## src/rtl/password_setting_if.sv

```systemverilog
// Bus bundle for the password-setting block: key/control strobes in,
// stored password, entry display and status out, plus a state debug tap.
interface password_setting_if;
   logic        set;
   logic        check;
   logic        confirm;
   logic        keyboard_en;
   logic [3:0]  keyboard_num;
   logic        boom;
   logic [11:0] setnum;
   logic [11:0] entrynum;
   logic [2:0]  seats;
   logic        setting;
   logic        setend;
   logic [2:0]  state_dbg;

   // Strobes are single-cycle pulses sampled on the rising clock edge; there is
   // no ready/backpressure, every pulse is consumed in the cycle it is seen.
   modport master (
      output set, check, confirm, keyboard_en, keyboard_num, boom,
      input  setnum, entrynum, seats, setting, setend, state_dbg
   );

   modport slave (
      input  set, check, confirm, keyboard_en, keyboard_num, boom,
      output setnum, entrynum, seats, setting, setend, state_dbg
   );
endinterface

```

## src/rtl/password_setting.sv

```systemverilog
// Three-digit BCD password entry: collects digits into a display buffer and
// commits them to the stored password on confirm once all three are present.
module password_setting (
   input  logic               clk,
   input  logic               rst,
   password_setting_if.slave  bus
);

   typedef enum logic [2:0] {
      IDLE = 3'd0,
      S0   = 3'd1,
      S1   = 3'd2,
      S2   = 3'd3,
      S3   = 3'd4,
      DONE = 3'd5
   } state_t;

   localparam logic [11:0] BLANK_ENTRY = 12'hEEE;
   localparam logic [2:0]  ALL_EMPTY   = 3'b111;

   state_t      state_q,    state_d;
   logic [11:0] setnum_q,   setnum_d;
   logic [11:0] entrynum_q, entrynum_d;
   logic [2:0]  seats_q,    seats_d;
   logic        setting_q,  setting_d;
   logic        setend_q,   setend_d;

   logic        digit_ok;

   assign digit_ok = bus.keyboard_en && (bus.keyboard_num <= 4'd9);

   always_ff @(posedge clk or posedge rst) begin
      if (rst) begin
         state_q    <= IDLE;
         setnum_q   <= 12'h000;
         entrynum_q <= BLANK_ENTRY;
         seats_q    <= ALL_EMPTY;
         setting_q  <= 1'b0;
         setend_q   <= 1'b0;
      end else begin
         state_q    <= state_d;
         setnum_q   <= setnum_d;
         entrynum_q <= entrynum_d;
         seats_q    <= seats_d;
         setting_q  <= setting_d;
         setend_q   <= setend_d;
      end
   end

   always_comb begin
      state_d    = state_q;
      setnum_d   = setnum_q;
      entrynum_d = entrynum_q;
      seats_d    = seats_q;
      setend_d   = setend_q;

      // Alarm outranks everything, including a fresh set request.
      if (bus.boom) begin
         state_d    = IDLE;
         entrynum_d = BLANK_ENTRY;
         seats_d    = ALL_EMPTY;
         setend_d   = 1'b0;
      end else if (bus.set) begin
         state_d    = S0;
         entrynum_d = BLANK_ENTRY;
         seats_d    = ALL_EMPTY;
         setend_d   = 1'b0;
      end else if (bus.check) begin
         state_d    = IDLE;
         entrynum_d = BLANK_ENTRY;
         seats_d    = ALL_EMPTY;
         setend_d   = 1'b0;
      end else begin
         case (state_q)
            IDLE: begin
               state_d = IDLE;
            end
            S0: begin
               if (bus.confirm) begin
                  state_d    = IDLE;
                  entrynum_d = BLANK_ENTRY;
                  seats_d    = ALL_EMPTY;
               end else if (digit_ok) begin
                  state_d          = S1;
                  entrynum_d[11:8] = bus.keyboard_num;
                  seats_d[2]       = 1'b0;
               end
            end
            S1: begin
               if (bus.confirm) begin
                  state_d    = IDLE;
                  entrynum_d = BLANK_ENTRY;
                  seats_d    = ALL_EMPTY;
               end else if (digit_ok) begin
                  state_d         = S2;
                  entrynum_d[7:4] = bus.keyboard_num;
                  seats_d[1]      = 1'b0;
               end
            end
            S2: begin
               // A simultaneous confirm wins; the digit in that cycle is dropped.
               if (bus.confirm) begin
                  state_d    = IDLE;
                  entrynum_d = BLANK_ENTRY;
                  seats_d    = ALL_EMPTY;
               end else if (digit_ok) begin
                  state_d         = S3;
                  entrynum_d[3:0] = bus.keyboard_num;
                  seats_d[0]      = 1'b0;
               end
            end
            S3: begin
               if (bus.confirm) begin
                  state_d  = DONE;
                  setnum_d = entrynum_q;
                  setend_d = 1'b1;
               end
            end
            DONE: begin
               state_d = DONE;
            end
            default: begin
               state_d    = IDLE;
               entrynum_d = BLANK_ENTRY;
               seats_d    = ALL_EMPTY;
               setend_d   = 1'b0;
            end
         endcase
      end

      setting_d = (state_d == S0) || (state_d == S1) ||
                  (state_d == S2) || (state_d == S3);
   end

   assign bus.setnum    = setnum_q;
   assign bus.entrynum  = entrynum_q;
   assign bus.seats     = seats_q;
   assign bus.setting   = setting_q;
   assign bus.setend    = setend_q;
   assign bus.state_dbg = state_q;

endmodule

```

## src/flat_wrapper.sv

```systemverilog
// flat-port wrapper written by rule: the top's interface ports become plain ports
module password_setting_flat 
  (clk, rst, bus_set, bus_check, bus_confirm, bus_keyboard_en, bus_keyboard_num, bus_boom, bus_setnum, bus_entrynum, bus_seats, bus_setting, bus_setend, bus_state_dbg);
  password_setting_if bus_i ();
  input  logic clk;
  input  logic rst;
  input wire logic [$bits(bus_i.set)-1:0] bus_set;
  input wire logic [$bits(bus_i.check)-1:0] bus_check;
  input wire logic [$bits(bus_i.confirm)-1:0] bus_confirm;
  input wire logic [$bits(bus_i.keyboard_en)-1:0] bus_keyboard_en;
  input wire logic [$bits(bus_i.keyboard_num)-1:0] bus_keyboard_num;
  input wire logic [$bits(bus_i.boom)-1:0] bus_boom;
  output wire logic [$bits(bus_i.setnum)-1:0] bus_setnum;
  output wire logic [$bits(bus_i.entrynum)-1:0] bus_entrynum;
  output wire logic [$bits(bus_i.seats)-1:0] bus_seats;
  output wire logic [$bits(bus_i.setting)-1:0] bus_setting;
  output wire logic [$bits(bus_i.setend)-1:0] bus_setend;
  output wire logic [$bits(bus_i.state_dbg)-1:0] bus_state_dbg;
  assign bus_i.set = bus_set;
  assign bus_i.check = bus_check;
  assign bus_i.confirm = bus_confirm;
  assign bus_i.keyboard_en = bus_keyboard_en;
  assign bus_i.keyboard_num = bus_keyboard_num;
  assign bus_i.boom = bus_boom;
  assign bus_setnum = bus_i.setnum;
  assign bus_entrynum = bus_i.entrynum;
  assign bus_seats = bus_i.seats;
  assign bus_setting = bus_i.setting;
  assign bus_setend = bus_i.setend;
  assign bus_state_dbg = bus_i.state_dbg;
  password_setting u_core (.clk(clk), .rst(rst), .bus(bus_i));
endmodule
```

## config.mk

```make
export PLATFORM = ihp-sg13g2
export DESIGN_NAME = password_setting_flat
export DESIGN_NICKNAME = d
export VERILOG_FILES = /design/src/rtl/password_setting_if.sv /design/src/rtl/password_setting.sv /design/src/flat_wrapper.sv
export SDC_FILE = /design/constraint.sdc
export NUM_CORES = 1
export LEC_CHECK = 0
export BUFFER_PORTS_ARGS = -buffer_cell sg13g2_buf_4
export CORE_MARGIN = 22
export CORE_UTILIZATION = 54
export CTS_BUF_LIST = sg13g2_buf_8
export CTS_CLUSTER_DIAMETER = 30
export DETAILED_ROUTE_END_ITERATION = 7
export GPL_ROUTABILITY_DRIVEN = 0
export PLACE_DENSITY = 0.83
export SETUP_SLACK_MARGIN = 0.3
export SLEW_MARGIN = 20
export SYNTH_ARGS = -nofsm -noshare
export SYNTH_HDL_FRONTEND = slang
export SYNTH_SLANG_ARGS = --single-unit
```

## constraint.sdc

```tcl
create_clock -name clk -period 1.33 [get_ports clk]
set_clock_uncertainty 0.2 [all_clocks]
set_input_delay 0.133 -clock clk [delete_from_list [all_inputs] [get_ports clk]]
set_output_delay 0.133 -clock clk [all_outputs]
set_load 0.01 [all_outputs]
```

* Yosys cells after proc, flatten, opt, wreduce, memory -nomap -nowiden
Index checks and enable logic that the tools add are counted.
Widths: inputs -> output; s select.
** Cells by class
- Magnitude comparators :: 1
- Equality and inequality tests :: 18
- Muxes and demuxes :: 31
- Bitwise logic cells :: 3
- Reduce and logical (&&, ||, !) cells :: 12
** Operators with widths (number)
- $pmux 12 s4 :: 1
- $mux 3 :: 13
- $mux 12 :: 3
- $ne 5x5->1 const B :: 4
- $ne 6x5->1 const B :: 3
- $pmux 3 s5 :: 1
- $eq 3x2->1 const B :: 4
- $mux 4 :: 3
- $pmux 3 s4 :: 1
- $reduce_and 4->1 :: 3
- $eq 3x3->1 const B :: 3
- $mux 8 :: 1
- $ne 4x1->1 const B :: 2
- $eq 3x1->1 const B :: 2
- $mux 1 :: 6
- $reduce_and 5->1 :: 1
- $reduce_or 5->1 :: 1
- $le 4x4->1 const B :: 1
- $logic_not 3->1 :: 1
- $logic_or 1x1->1 :: 3
- $not 1->1 :: 3
- $reduce_or 3->1 :: 1
- $mux 2 :: 1
- $pmux 1 s2 :: 1
- other kinds (2) :: 2
** Word-level totals
- Flip-flop bits (word level) :: 32
- Bits of input ports :: 11
- Output and inout bits :: 32
- Logic and storage cells :: 75

* Longest topological paths before layout
- Word-level depth :: 12
- Gate-level depth with buffers :: 6
- Depth with buffers taken out :: 5

* Least setup slack after synthesis
No wires, ideal clock.
- Path kind :: register to register
- Start point :: register u_core.state_q[1], in the netlist u_core.bus.state_dbg[1]
- End point :: register u_core.setnum_q[10], in the netlist u_core.bus.setnum[10]
- Arrival time :: 0.889 ns
- Data required time :: 1.000 ns
- Slack :: 0.111 ns
- Stages on the path, launching flop included :: 6
- Clock period less this slack :: 1.219 ns
- Path through :: dfrbpq_1 > nor4_2 > nand4_1 > buf_1 > buf_1 > o21ai_1
** Between the ends
- Longest elaborated chain between the ends :: 2
** Ends and longest elaborated chain
- start, declared :: RTL line password_setting.sv:21 : state_t state_q, state_d;
- start signal, assigned :: RTL line password_setting.sv:41 : state_q <= state_d;
- $eq 3x3->1 :: RTL line password_setting.sv:74 : case (state_q)
- $reduce_and 5->1 (no line)
- end signal, assigned :: RTL line password_setting.sv:42 : setnum_q <= setnum_d;
- end, declared :: RTL line password_setting.sv:22 : logic [11:0] setnum_q, setnum_d;
No other way between the ends.
A chain may end at the register's enable or synchronous reset.

* Worst setup path in the final report
- Start point :: register u_core.state_q[1], in the netlist u_core.bus.state_dbg[1]
- End point :: register u_core.entrynum_q[0], in the netlist u_core.bus.entrynum[0]
** Between the ends
- Longest elaborated chain between the ends :: 6
- Elaborated cells on any way between the ends :: 16
- Those cells by class :: 9 x eq/ne; 4 x mux; 3 x reduce/logical
** Ends and longest elaborated chain
- $eq 3x3->1 / $logic_not 3->1 (equally long branches) :: RTL line password_setting.sv:74
- $reduce_or 3->1 (no line)
- $pmux 12 s4 :: RTL line password_setting.sv:74
- $mux 12 :: RTL line password_setting.sv:68 : end else if (bus.check) begin
- $mux 12 :: RTL line password_setting.sv:63 : end else if (bus.set) begin
- $mux 12 :: RTL line password_setting.sv:58 : if (bus.boom) begin
- end signal, assigned :: RTL line password_setting.sv:43 : entrynum_q <= entrynum_d;
- end, declared :: RTL line password_setting.sv:23 : logic [11:0] entrynum_q, entrynum_d;
Several ways; a longest one is shown, not always the timed one.

==> flow_results.xml <==
<?xml version="1.0" encoding="UTF-8"?>
<metrics>
  <group name="global_routing">
    <metric name="grt_pass1_wl" unit="microns">11000</metric>
    <metric name="grt-ovfl-total" unit="">0</metric>
    <metric name="antenna_found_initial" unit="">0</metric>
    <metric name="first_global_vias" unit="">1506</metric>
    <metric name="grtUsageTotal" unit="%">8.12</metric>
    <metric name="grt_max_degree" unit="">9</metric>
  </group>
  <group name="worst_hold_path">
    <metric name="hold_path.class" unit="">input port to asynchronous set/reset pin</metric>
  </group>
  <group name="synth">
    <metric name="yosysWarnings" unit="">1</metric>
    <metric name="yosys.cell_types.count" unit="">26</metric>
    <metric name="postSynthCellCount" unit="">154</metric>
    <metric name="synth_top_area_cell" unit="">sg13g2_dfrbpq_1</metric>
    <metric name="syn_avg_cell_area" unit="sq um">17.4</metric>
    <metric name="post-synth-top-area-fraction" unit="%">58.3</metric>
    <metric name="synth_nets" unit="">165</metric>
    <metric name="synth.yosys.seq_area_share" unit="%">58.3</metric>
    <metric name="synth.most_common_cell" unit="">sg13g2_dfrbpq_1</metric>
    <metric name="post_synth_main_area_contributors" unit="">sg13g2_dfrbpq_1, sg13g2_o21ai_1, sg13g2_nand2_1</metric>
    <metric name="synth_flop_type" unit="">sg13g2_dfrbpq_1</metric>
    <metric name="postSynthRegisterBits" unit="">32</metric>
    <metric name="synth.cells.most_frequent" unit="">sg13g2_dfrbpq_1, sg13g2_o21ai_1, sg13g2_nand2_1</metric>
    <metric name="post_synth_instance_area" unit="sq um">2690</metric>
  </group>
  <group name="route">
    <metric name="num_vias" unit="">1719</metric>
    <metric name="detail_route.wirelength" unit="microns">8720</metric>
    <metric name="drt_iter0_markers" unit="">127</metric>
    <metric name="metal3_wirelength" unit="microns">3320</metric>
    <metric name="drtPass1Iterations" unit="">4</metric>
    <metric name="routed_via_density" unit="">6.56</metric>
    <metric name="metal4_wirelength" unit="microns">1020</metric>
    <metric name="drt_drc_violations_left" unit="">0</metric>
    <metric name="ant_nets" unit="">0</metric>
    <metric name="routedLengthmetal2" unit="microns">4380</metric>
    <metric name="routed_wire_length_per_instance" unit="microns">33.3</metric>
    <metric name="highest_layer" unit="">Metal4</metric>
  </group>
  <group name="setup_path">
    <metric name="worst-path-buf-inv" unit="">2</metric>
    <metric name="reg2reg_to" unit="">u_core.bus.entrynum[0]</metric>
    <metric name="r2r_start" unit="">u_core.bus.state_dbg[1]</metric>
    <metric name="critical_path.max_stage_delay" unit="ns">0.28</metric>
    <metric name="timing.critical_path.cells" unit="">buf_1, nand3_1, or4_1, buf_4, o21ai_1</metric>
    <metric name="worst_ep_arrival_time" unit="ns">1.17</metric>
    <metric name="timing.critical_path.from_type" unit="">flop</metric>
    <metric name="worstRegToRegCells" unit="">5</metric>
    <metric name="standard_cell_with_the_maximum_stage_delay_on_the_critical_path" unit="">sg13g2_or4_1</metric>
    <metric name="r2r_setup_slack" unit="ns">-0.02</metric>
    <metric name="worst-path-max-fanout" unit="">6</metric>
    <metric name="timing.critical_path.max_delay_family" unit="">simple AND/OR/NAND/NOR gates</metric>
    <metric name="timing.setup.critical_path_class" unit="">flop to flop</metric>
    <metric name="critPathCaptureType" unit="">flop</metric>
    <metric name="critical_path_required" unit="ns">1.16</metric>
  </group>
  <group name="power">
    <metric name="power_density" unit="nW/um^2">523</metric>
    <metric name="static-leakage-power" unit="nW">80.4</metric>
    <metric name="vdd_ir_drop_max" unit="uV">6600</metric>
  </group>
  <group name="final_layout">
    <metric name="antenna-diode-count" unit="">0</metric>
    <metric name="final_nets" unit="">269</metric>
    <metric name="layout.cells.non_filler" unit="">262</metric>
    <metric name="area_growth" unit="%">62.1</metric>
    <metric name="share_of_layout_cells_above_drive_strength_1" unit="%">38.5</metric>
  </group>
  <group name="die">
    <metric name="initial_utilization" unit="%">56.4</metric>
    <metric name="die_h" unit="microns">115</metric>
    <metric name="number_of_tap_instances" unit="">0</metric>
    <metric name="die-width" unit="microns">115</metric>
    <metric name="num_rows" unit="">18</metric>
    <metric name="pin_count" unit="">43</metric>
    <metric name="core" unit="sq um">4770</metric>
    <metric name="die_area" unit="sq um">13100</metric>
  </group>
  <group name="timing">
    <metric name="final_critical_path_required_period" unit="ns">1.35</metric>
    <metric name="slew_margin_rel" unit="%">90.3</metric>
    <metric name="worst_slew_pin_slew" unit="ns">0.242</metric>
    <metric name="final.hold.worst_slack" unit="ns">0.0141</metric>
    <metric name="finalHoldViolCount" unit="">0</metric>
    <metric name="finalSetupViolations" unit="">2</metric>
    <metric name="worst_setup_slack_after_layout" unit="ns">-0.0160</metric>
    <metric name="grt_setup_unrepaired" unit="">true</metric>
    <metric name="fmaxAchievable" unit="GHz">0.743</metric>
    <metric name="period_share" unit="%">101</metric>
    <metric name="fanout_violations" unit="">0</metric>
    <metric name="final-max-slew-violation-count" unit="">0</metric>
    <metric name="final.setup.tns" unit="ns">-0.0265</metric>
  </group>
  <group name="status">
    <metric name="violations" unit="">setup timing</metric>
    <metric name="outcome" unit="">finished, violations left</metric>
  </group>
  <group name="clock_network">
    <metric name="tritoncts_num_sinks" unit="">32</metric>
    <metric name="ctsHtreeMaxLevel" unit="">3</metric>
    <metric name="clk_transition_reported_paths" unit="ns">0.03</metric>
    <metric name="cts_tree" unit="">built</metric>
    <metric name="cts-root-to-sink-buffers" unit="">2</metric>
    <metric name="clock_latency_late_sink" unit="ns">0.17</metric>
    <metric name="clk_root_buffer_cell" unit="">sg13g2_buf_8</metric>
    <metric name="tritoncts.num_buffers" unit="">9</metric>
  </group>
  <group name="placed_design">
    <metric name="place_hpwl" unit="microns">4520</metric>
    <metric name="placement.io_buffers" unit="">42</metric>
    <metric name="placed_cells_incl_taps" unit="">215</metric>
  </group>
  <group name="run">
    <metric name="max_cap_viol_count" unit="">0</metric>
  </group>
</metrics>
[per-stage QoR]
| step | setup slack [ns] | total power [mW] | util (%) | cell area (sq um) |
|---|---|---|---|---|
| final | -0.0160 | 2.28 | 91.4 | 4360 |
| after global placement | 0.0295 | 1.41 | 72.1 | 3440 |
| after global routing | -0.0773 | 2.32 | 91.4 | 4360 |
| after CTS | 0.143 | 2.23 | 86.0 | 4100 |
| after detailed placement | 0.00439 | 1.41 | 72.1 | 3440 |
| after floorplan | 0.163 | 1.36 | - | 2710 |
[flip-flops by register name, indices dropped and copies added (netlist names)]
name	cells
u_core.bus.entrynum	12
u_core.bus.setnum	12
u_core.bus.seats	3
u_core.bus.state_dbg	3
u_core.bus.setend	1
u_core.bus.setting	1
[report_power, final]
part / switching [mW] / internal (mW) / total (mW)
registers: 0.00301 / 1.31 / 1.31
clock network: 0.310 / 0.510 / 0.820
logic: 0.0692 / 0.0748 / 0.144
[layer usage]
metal | vias up | global-route usage (%)
Metal2 | 825 | 22.4
Metal5 | - | 0
Metal4 | 0 | 0.912
Metal3 | 129 | 10.9
Metal1 | 765 | -
[logic make-up after synthesis]
group,Yosys count,synth area share (%)
AO/OA/AOI/OAI,35,13.1
flip-flops,32,58.3
XOR/XNOR,1,0.540
buffers and inverters,26,6.08
AND/OR/NAND/NOR,57,19.9
multiplexers,3,2.03
[layout make-up]
type | instances | area [sq um]
Fill cell | 106 | 412
Timing Repair Buffer | 100 | 1380
Clock buffer | 9 | 212
Clock inverter | 6 | 32.7
Sequential cell | 32 | 1570
Multi-Input combinational cell | 96 | 1050
Inverter | 19 | 107
[cell usage in the layout, fill, tap and decap left out, types with 2 or more instances in the layout]
master,count
sg13g2_buf_4,42
sg13g2_a221oi_1,2
sg13g2_inv_1,23
sg13g2_nand2_1,10
sg13g2_nor3_2,2
sg13g2_buf_8,18
sg13g2_nand2_2,11
sg13g2_or2_1,2
sg13g2_nand4_1,3
sg13g2_dlygate4sd3_1,12
sg13g2_buf_1,24
sg13g2_inv_2,2
sg13g2_o21ai_1,22
sg13g2_buf_16,2
sg13g2_dfrbpq_1,29
sg13g2_nand3b_1,3
sg13g2_nand3_1,6
sg13g2_nor4_2,4
sg13g2_a21o_1,5
sg13g2_nor2_2,3
sg13g2_nor4_1,3
sg13g2_mux2_1,3
sg13g2_dfrbpq_2,3
sg13g2_nor2_1,3
sg13g2_a21oi_1,4
sg13g2_buf_2,11
sg13g2_or3_1,2
[worst max-delay path by stage]
| stage | start | to | cells after the start | slack [ns] |
|---|---|---|---|---|
| detailed placement | bus_keyboard_num[2] | u_core.bus.setting | 7 | 0.004 |
| global placement | bus_keyboard_num[2] | u_core.bus.setting | 7 | 0.03 |
| floorplan | bus_keyboard_num[2] | u_core.bus.setting | 6 | 0.16 |
| CTS | u_core.bus.state_dbg[2] | u_core.bus.entrynum[9] | 5 | 0.14 |
| global route | u_core.bus.state_dbg[2] | u_core.bus.entrynum[8] | 7 | -0.08 |
| finish | u_core.bus.state_dbg[1] | u_core.bus.entrynum[0] | 5 | -0.02 |
[timing repair]
item,4_1_cts,5_1_grt
endpoints found under the setup margin,30,31
gates cloned,0,0
setup buffers,13,7
resized for setup,31,24
hold buffers,11,1
hold endpoints to repair,11,1
pin swaps,19,17
Power figures use the tool's default switching activity.
